File: config.mk
export PLATFORM = asap7
export DESIGN_NAME = dmem_arbiter
export DESIGN_NICKNAME = d
export VERILOG_FILES = /design/src/rtl/dmem_arb_pkg.sv /design/src/rtl/rr_pick2.sv /design/src/rtl/dmem_arbiter.sv
export SDC_FILE = /design/constraint.sdc
export NUM_CORES = 1
export LEC_CHECK = 0
export ABC_AREA = 0
export BUFFER_PORTS_ARGS = -buffer_cell BUFx2_ASAP7_75t_R
export CAP_MARGIN = 20
export CORE_MARGIN = 3
export CORE_UTILIZATION = 46
export CORNER = BC
export CTS_BUF_LIST = BUFx8_ASAP7_75t_R
export DETAILED_ROUTE_END_ITERATION = 10
export PLACE_DENSITY = 0.95
export SYNTH_ARGS = -nofsm -noshare
export SYNTH_HDL_FRONTEND = slang
export SYNTH_SLANG_ARGS = --single-unit
File: constraint.sdc
# times in ps, capacitances in fF
create_clock -name clk -period 190 [get_ports clk]
set_input_delay 19 -clock clk [delete_from_list [all_inputs] [get_ports clk]]
set_output_delay 19 -clock clk [all_outputs]
set_load 5 [all_outputs]
File: src/rtl/dmem_arb_pkg.sv
// Shared types for the data-memory arbiter: port identifiers and arbitration states.
package dmem_arb_pkg;

    localparam int DMEM_ARB_NPORTS = 2;

    typedef logic [0:0] port_id_t;

    typedef enum logic {
        ARB_UNLOCKED,
        ARB_LOCKED
    } arb_state_t;

    function automatic port_id_t other_port(input port_id_t p);
        return ~p;
    endfunction

endpackage

File: src/rtl/rr_pick2.sv
// Combinational two-way round-robin picker: a lone request wins outright,
// a tie goes to the port that was not granted last.
module rr_pick2
    import dmem_arb_pkg::*;
(
    input  logic [DMEM_ARB_NPORTS-1:0] req_i,
    input  port_id_t                   last_i,
    output logic [DMEM_ARB_NPORTS-1:0] gnt_o
);

    genvar gi;
    generate
        for (gi = 0; gi < DMEM_ARB_NPORTS; gi++) begin : g_pick
            assign gnt_o[gi] = req_i[gi] &&
                               (!req_i[DMEM_ARB_NPORTS-1-gi] || (last_i != port_id_t'(gi)));
        end
    endgenerate

endmodule

File: src/rtl/dmem_arbiter.sv
// Two-port round-robin arbiter with bounded locking in front of the data memory.
// Optional conflict counter enabled by defining DMEM_ARB_PERF_EN.
module dmem_arbiter
    import dmem_arb_pkg::*;
#(
    parameter int ADDR_W   = 32,
    parameter int DATA_W   = 32,
    parameter int MAX_LOCK = 8
) (
    input  logic              clk,
    input  logic              reset,
    input  logic              req0,
    input  logic              req1,
    input  logic              we0,
    input  logic              we1,
    input  logic              lock0,
    input  logic              lock1,
    input  logic [ADDR_W-1:0] addr0,
    input  logic [ADDR_W-1:0] addr1,
    input  logic [DATA_W-1:0] wdata0,
    input  logic [DATA_W-1:0] wdata1,
    output logic              gnt0,
    output logic              gnt1,
    output logic              rvalid0,
    output logic              rvalid1,
    output logic [DATA_W-1:0] rdata0,
    output logic [DATA_W-1:0] rdata1,
    output logic              lock_tmo,
    output logic [31:0]       perf_conflicts,
    output logic              mem_we,
    output logic [ADDR_W-1:0] mem_addr,
    output logic [DATA_W-1:0] mem_wdata,
    input  logic [DATA_W-1:0] mem_rdata
);

    localparam int CNT_W = (MAX_LOCK > 2) ? $clog2(MAX_LOCK) : 1;
    localparam logic [CNT_W-1:0] CNT_LAST = CNT_W'(MAX_LOCK - 1);

    logic [DMEM_ARB_NPORTS-1:0] req;
    logic [DMEM_ARB_NPORTS-1:0] we;
    logic [DMEM_ARB_NPORTS-1:0] lock;
    logic [DMEM_ARB_NPORTS-1:0] rr_gnt;
    logic [DMEM_ARB_NPORTS-1:0] gnt;

    arb_state_t     state_q, state_d;
    port_id_t       owner_q, owner_d;
    port_id_t       last_q, last_d;
    logic [CNT_W-1:0] cnt_q, cnt_d;
    logic           lock_tmo_c;

    logic [DMEM_ARB_NPORTS-1:0] rvalid_q;
    logic [DATA_W-1:0]          rdata_q [DMEM_ARB_NPORTS];

    assign req  = {req1, req0};
    assign we   = {we1, we0};
    assign lock = {lock1, lock0};

    rr_pick2 u_pick (
        .req_i  (req),
        .last_i (last_q),
        .gnt_o  (rr_gnt)
    );

    always_comb begin
        gnt        = '0;
        lock_tmo_c = 1'b0;
        state_d    = state_q;
        owner_d    = owner_q;
        last_d     = last_q;
        cnt_d      = cnt_q;
        if (state_q == ARB_UNLOCKED) begin
            gnt = rr_gnt;
            for (int i = 0; i < DMEM_ARB_NPORTS; i++) begin
                if (gnt[i]) begin
                    last_d = port_id_t'(i);
                    if (lock[i]) begin
                        state_d = ARB_LOCKED;
                        owner_d = port_id_t'(i);
                        cnt_d   = '0;
                    end
                end
            end
        end else begin
            // The non-owner stalls even while the owner is idle.
            gnt[owner_q] = req[owner_q];
            cnt_d        = cnt_q + 1'b1;
            if (gnt[owner_q]) begin
                last_d = owner_q;
            end
            if (cnt_q == CNT_LAST) begin
                state_d    = ARB_UNLOCKED;
                cnt_d      = '0;
                last_d     = owner_q;
                lock_tmo_c = lock[owner_q];
            end else if (!lock[owner_q]) begin
                state_d = ARB_UNLOCKED;
                cnt_d   = '0;
            end
        end
        if (reset) begin
            gnt        = '0;
            lock_tmo_c = 1'b0;
        end
    end

    always_ff @(posedge clk) begin
        if (reset) begin
            state_q <= ARB_UNLOCKED;
            owner_q <= '0;
            last_q  <= 1'b1;
            cnt_q   <= '0;
        end else begin
            state_q <= state_d;
            owner_q <= owner_d;
            last_q  <= last_d;
            cnt_q   <= cnt_d;
        end
    end

    genvar gi;
    generate
        for (gi = 0; gi < DMEM_ARB_NPORTS; gi++) begin : g_resp
            always_ff @(posedge clk) begin
                if (reset) begin
                    rvalid_q[gi] <= 1'b0;
                    rdata_q[gi]  <= '0;
                end else begin
                    rvalid_q[gi] <= gnt[gi] && !we[gi];
                    if (gnt[gi] && !we[gi]) begin
                        rdata_q[gi] <= mem_rdata;
                    end
                end
            end
        end
    endgenerate

    assign gnt0     = gnt[0];
    assign gnt1     = gnt[1];
    // A response registered just before reset must not escape during the reset cycle.
    assign rvalid0  = rvalid_q[0] && !reset;
    assign rvalid1  = rvalid_q[1] && !reset;
    assign rdata0   = rdata_q[0];
    assign rdata1   = rdata_q[1];
    assign lock_tmo = lock_tmo_c;

    assign mem_we    = gnt[1] ? we1 : (gnt[0] && we0);
    assign mem_addr  = gnt[1] ? addr1 : addr0;
    assign mem_wdata = gnt[1] ? wdata1 : wdata0;

`ifdef DMEM_ARB_PERF_EN
    logic [31:0] perf_q;
    logic        conflict;

    assign conflict = (req0 && req1) ||
                      ((state_q == ARB_LOCKED) && req[other_port(owner_q)]);

    always_ff @(posedge clk) begin
        if (reset) begin
            perf_q <= '0;
        end else if (conflict && (perf_q != 32'hFFFF_FFFF)) begin
            perf_q <= perf_q + 32'd1;
        end
    end

    assign perf_conflicts = perf_q;
`else
    assign perf_conflicts = 32'd0;
`endif

endmodule

==> results of run 1 <==
[synthesized netlist by cell type, drive strengths merged (6+ instances only)]
cell type	number	area share, %
OR5	33	5.9
AND3	35	4.7
INV	76	5.2
AO21	97	13
NOR2	37	5.0
OA211	68	12
OA21	35	5.5
OR3	6	0.81
BUF	92	11
DFFHQN	72	32
[through the flow]
step                hold WS (ps)  setup WS [ps]
floorplan                   22.6         -0.688
global placement            35.4          -13.8
detailed placement          35.5          -17.0
CTS                         1.55          -44.7
global route                3.02          -49.3
finish                      2.15          -45.7
[worst reg2reg max path, stage by stage, from the launching register on]
cell      delay [ps]
DFFHQNx2          55
BUFx6f            20
BUFx3             15
AND3x2            14
OR5x2             52
BUFx3             26
AND3x1            14
AO21x2            18
[sequential cells by signal, summed over array words and instances, names as in the netlist]
register  count
owner_q       1
state_q       1
rdata_q      64
last_q        1
cnt_q         3
rvalid_q      2
[layout by cell type, fill, tap and decap left out, types with 2 or more instances in the layout]
cell and instances:
AND3x2 2, INVx1 73, TIELOx1 32, BUFx3 80, OA211x2 68, OR2x2 2, DFFHQNx1 71, OR3x1 5
AOI21x1 3, AO21x2 20, AO21x1 77, OA21x2 37, BUFx6f 31, OR4x1 3, AOI211x1 2, BUFx4f 4
AND3x1 33, NOR2x1 36, INVx4 3, NAND2x1 3, INVx2 3, BUFx8 11, AND2x2 2, BUFx2 276
OR5x1 32, OR3x2 2
[worst paths after layout]
kind	from	to	slack, ps	cells after the start
setup / recovery	state_q$_SDFF_PP0_	mem_wdata[26]	-46	6
hold / removal	reset	state_q$_SDFF_PP0_	2	3
setup reg to reg	state_q$_SDFF_PP0_	rdata_q[0][9]$_SDFFCE_PN0P_	-27	7
hold reg to reg	cnt_q[2]$_SDFF_PP0_	cnt_q[2]$_SDFF_PP0_	48	1
[metal layers]
metal | up-vias | routed length, µm | track usage (%)
M7 | - | 5 | 0.176
M6 | 6 | 0 | 0
M5 | 8 | 219 | 4.31
M4 | 154 | 775 | 11.1
M3 | 889 | 1240 | 18.6
M2 | 3669 | 926 | 19.9
M1 | 2651 | - | -
[report_power, final]
part	internal, mW	switching, mW
clock network	0.274	0.223
logic	0.360	0.433
registers	0.634	0.0270
[logic make-up after synthesis]
| group | Yosys count | share of synthesized area [%] |
|---|---|---|
| compound gates | 209 | 33.1 |
| buf+inv | 168 | 16.2 |
| simple gates | 124 | 18.4 |
| flops | 72 | 32.3 |
| other cells | 1 | 0.0672 |
[final cells by class]
class,count,area [µm²]
clock buffer,11,1.92
clock inverter,5,0.379
fill,621,40.5
inverter,76,3.44
multi-input combinational,336,34.0
sequential,72,21.0
tap,86,2.51
tie,32,1.40
timing repair buffer,391,32.1
[repair_timing]
action / CTS / global route
pin swaps: 5 / 11
gates cloned: 12 / 9
setup buffers: 4 / 2
hold buffers: 32 / 0
gates resized for setup: 69 / 54
hold endpoints to repair: 32 / 0
endpoints found under the setup margin: 127 / 123
==> impl_results.md, run 1 <==
- Initial cell density of the core: 47.4%
- CTS tree: built
- IO buf count: 301
- Setup TNS: -3537 ps
- Power per cell area: 20200 nW/µm²
- Post-synthesis area per instance: 0.113 µm²
- Hold Vio Cnt, Final: 0
- N_diodes: 0
- Post-Synthesis Cells: 574
- Tmin final: 236 ps
- Buffers and inverters on the worst path: 3
- Layout net count: 1086
- GRT Overall Usage: 10.9%
- Via count: 7377
- Post-DRT Antenna Nets: 0
- Worst Path Max Fanout: 9
- Die W: 17.9 µm
- Slowest CP cell: DFFHQNx2
- Worst clock skew: 2.06 ps
- Fin area: 96.8 µm²
- Htree depth: 3
- Die H: 17.9 µm
- Drt total wl: 3.16 mm
- Setup crit end kind: output port
- CTS Buffer Depth: 2
- Pre-antenna DRT Iters: 4
- Post-synth ARST share: 0%
- Relative slew margins: 73.2%
- Share of cells above drive strength 1: 59.4%
- Post-Synthesis Cell Area: 65.1 µm²
- Max cap viols: 0
- CTS root buf: BUFx8
- CTS buffer count: 9
- Worst-margin pin slew: 85.7 ps
- First-pass GRT wire length: 4.24 mm
- Max VDD drop: 6.43 mV
- Later-pin clock latency in the skew report: 40 ps
- Synthesis-to-finish area growth: 48.6%
- Data arrival, critical path: 217 ps
- Post-DP Area: 87.5 µm²
- Clock sinks: 72
- Critical path class: flop to output port
- Failing checks: negative setup slack
- DR DRC count: 0
- Leak: 64.1 nW
- Largest net degree at the start of global routing: 42
- Final slew viol count: 0
- PnR worst setup slack: -45.7 ps
- Vias per cell: 7.31
- Final HPWL DP: 2.41 mm
- Final period utilization: 124%
- Post-synthesis sequential area ratio: 32.3%
- HP Class: input pin to flop
- Cell Chain, Critical Path: BUFx6f > OA21x2 > BUFx4f > OA211x2 > AO21x1 > BUFx3
- Final Non-Filler Cells: 1009
- FP Rows: 43
- GPL Wtd Cong: 0.606
- Yosys reg bits: 72
- Main synth FF type: DFFHQNx1
- Total power: 1.95 mW
- GR Overflow Total: 0
- Synth cell types: 30
- CP peak stage delay: 55 ps
- Vias in the first global route: 6455
- RSZ-0062 raised after global routing: true
- Clk pin slew, worst setup/hold paths: 12 ps
- Placed Cells: 934
- Yosys warning count: 1
- CP Launch Type: flop
- Crit path required time: 171 ps
- IO Pins: 334
- WL/cell: 3.14 µm
- DRT iter0 DRCs: 191
- Status: complete, but fails checks
- Core area: 137 µm²
- Core Util, Final: 70.5%
- Setup violators final: 101
- Critical path's top delay family: compound AO/OA/AOI/OAI gates
- Fmax: 4240 MHz
- Die Area: 320 µm²
Note: power is estimated with default switching activity, not from simulation.
==> run 2: changes to the inputs <==
--- a/config.mk
+++ b/config.mk
@@ -9,11 +9,12 @@
 export BUFFER_PORTS_ARGS = -buffer_cell BUFx2_ASAP7_75t_R
 export CAP_MARGIN = 20
 export CORE_MARGIN = 3
-export CORE_UTILIZATION = 46
+export CORE_UTILIZATION = 40
 export CORNER = BC
 export CTS_BUF_LIST = BUFx8_ASAP7_75t_R
 export DETAILED_ROUTE_END_ITERATION = 10
-export PLACE_DENSITY = 0.95
+export MAX_ROUTING_LAYER = M5
+export PLACE_DENSITY = 0.86
 export SYNTH_ARGS = -nofsm -noshare
 export SYNTH_HDL_FRONTEND = slang
 export SYNTH_SLANG_ARGS = --single-unit
==> run 2 against run 1 <==
Effect of this change: core utilization shrank 6.8 points; maximum frequency shrank 1.4%; the flow still finishes with violations (negative setup slack); setup slack lost 3.3 ps.
==> impl_results.md, run 2 (synthesized netlist as in run 1, its figures left out) <==
- Vias per cell: 7.20 (-1.5%)
- Worst Path Max Fanout: 18 (+9)
- Hold Vio Cnt, Final: 0 (unchanged)
- Power per cell area: 19800 nW/µm² (-1.6%)
- Tmin final: 239 ps (+3.33 ps)
- Filler cells: 716 (+15%)
- Setup crit start: state_q$_SDFF_PP0_
- Synthesis-to-finish area growth: 54.0%
- Fmax: 4180 MHz (-1.4%)
- Setup violators final: 134 (+33%)
- R2R Path End: rdata_q[0][17]$_SDFFCE_PN0P_
- Hold Slack: 4.98 ps (+2.83 ps)
- Final period utilization: 126% (+1.8 points)
- CTS root buf: BUFx8
- DR DRC count: 0 (unchanged)
- Drt total wl: 3.24 mm (+2.3%)
- R2r setup slk: -46 ps (-19 ps)
- Max reg flops: 64 (unchanged)
- Pre-antenna DRT Iters: 4 (unchanged)
- Layout net count: 1100 (+1.3%)
- N_diodes: 0 (unchanged)
- Leak: 69.2 nW (+8.0%)
- Post-DRT Antenna Nets: 0 (unchanged)
- Hold_sp: mem_rdata[28]
- GR Overflow Total: 0 (unchanged)
- Commonest non-fill, non-tap cell in the layout: BUFx2
- Clock sinks: 72 (unchanged)
- WL/cell: 3.15 µm (+0.42%)
- Data arrival, critical path: 220 ps (+3 ps)
- Htree depth: 3 (unchanged)
- Largest net degree at the start of global routing: 42 (unchanged)
- FP Rows: 46 (+7.0%)
- Relative slew margins: 70.0% (-3.2 points)
- Later-pin clock latency in the skew report: 40 ps (about the same)
- Largest registers: rdata_q: 64 flops, cnt_q: 3 flops, rvalid_q: 2 flops
- IO Pins: 334 (unchanged)
- CTS buffer count: 9 (unchanged)
- Clk pin slew, worst setup/hold paths: 13 ps (about the same)
- M4 WL post-DR: 683 µm (-12%)
- R2r startpoint: state_q$_SDFF_PP0_
- CTS Buffer Depth: 2 (unchanged)
- Final HPWL DP: 2.39 mm (-0.56%)
- Share of cells above drive strength 1: 59.7% (+0.35 points)
- Setup crit end kind: output port
- M2 Wirelength: 1.05 mm (+13%)
- Cells on worst reg2reg path: 9 (+2)
- Initial cell density of the core: 41.3% (-6.1 points)
- First-pass GRT wire length: 4.19 mm (-1.2%)
- GRT Overall Usage: 12.8% (+1.9 points)
- DRT iter0 DRCs: 194 (+1.6%)
- PnR worst setup slack: -49.0 ps (-3.33 ps)
- Most frequent cells in the layout: BUFx2, BUFx3, AO21x1
- Worst Hold End: rdata_q[0][28]$_SDFFCE_PN0P_
- Core area: 158 µm² (+15%)
- Max VDD drop: 5.50 mV (-15%)
- Via count: 7401 (+0.33%)
- Vias in the first global route: 6318 (-2.1%)
- Die H: 18.8 µm (+4.8%)
- Die Area: 352 µm² (+9.9%)
- Status: complete, but fails checks
- Fin area: 100 µm² (+3.6%)
- Max cap viols: 0 (unchanged)
- Register with the most flip-flops: rdata_q
- IO buf count: 301 (unchanged)
- Post-DP Area: 87.9 µm² (+0.50%)
- CP Launch Type: flop
- Die W: 18.8 µm (+4.8%)
- HP Class: input pin to flop
- Worst clock skew: 2.40 ps (+0.335 ps)
- Hold Path Depth: 3 (unchanged)
- Critical path class: flop to output port
- RSZ-0062 raised after global routing: true
- Worst-margin pin slew: 96.1 ps (+10.4 ps)
- Final slew viol count: 0 (unchanged)
- Failing checks: negative setup slack
- GPL Wtd Cong: 0.623 (+2.8%)
- CTS tree: built
- Crit path required time: 171 ps (about the same)
- Routed wire length on M3: 1.32 mm (+6.9%)
[run 2: how the worst max path moves through the flow]
stage | endpoint | depth (start not counted)
after floorplan | mem_addr[0] | 7
after global placement | mem_addr[2] | 6
after detailed placement | mem_wdata[5] | 6
after CTS | mem_addr[3] | 6
after global routing | mem_addr[2] | 7
final | mem_wdata[25] | 7
[run 2: area by class of cell]
| type | instances | area [µm²] | area share (%) |
|---|---|---|---|
| clock buffers | 12 | 2.10 | 2.09 |
| clock inverters | 3 | 0.204 | 0.204 |
| inverters | 76 | 3.40 | 3.39 |
| multi-input cells | 335 | 34.1 | 34.0 |
| flip-flops and latches | 72 | 21.0 | 21.0 |
| well taps | 92 | 2.68 | 2.68 |
| tie cells | 32 | 1.40 | 1.40 |
| repair buffers | 406 | 35.4 | 35.3 |
[run 2: layer usage]
| metal | global-route usage, % | part of all wire (%) |
|---|---|---|
| M2 | 19.6 | 32 |
| M4 | 8.14 | 21 |
| M5 | 3.28 | 5.7 |
| M7 | - | 0 |
| M3 | 17.4 | 41 |
| M6 | - | 0 |
[run 2: where the power goes]
part	internal, mW	leakage, nW	switching (mW)
registers	0.635	11.8	0.0263
clock network	0.291	1.96	0.213
logic	0.385	55.4	0.440
total	1.31	69.2	0.680
[run 2: metrics by stage]
stage | setup TNS, ps | util (%) | setup WS, ps | instances | power [mW]
after floorplan | -41.3 | - | -0.688 | 605 | 1.16
after global placement | -554 | 55.8 | -7.81 | 941 | 1.37
after detailed placement | -579 | 55.8 | -8.74 | 941 | 1.38
after CTS | -3364 | 61.1 | -46.0 | 1006 | 1.94
after global routing | -5192 | 63.6 | -54.6 | 1028 | 2.03
final | -4580 | 63.6 | -49.0 | 1028 | 1.99
[run 2: repair_timing]
item                       CTS  global route
setup buffers                5            11
hold buffers                32             0
setup endpoints to repair  100           133
hold endpoints to repair    32             0
gates cloned                13            12
pin swaps                    8            17
gates resized for setup     85            70
[run 2: worst max-delay path: stages, from the launching register on]
cell      delay [ps]
DFFHQNx2          52
INVx2              9
AND2x4            16
OR3x1             24
BUFx6f            21
BUFx12f           18
AO21x1            16
BUFx3             17
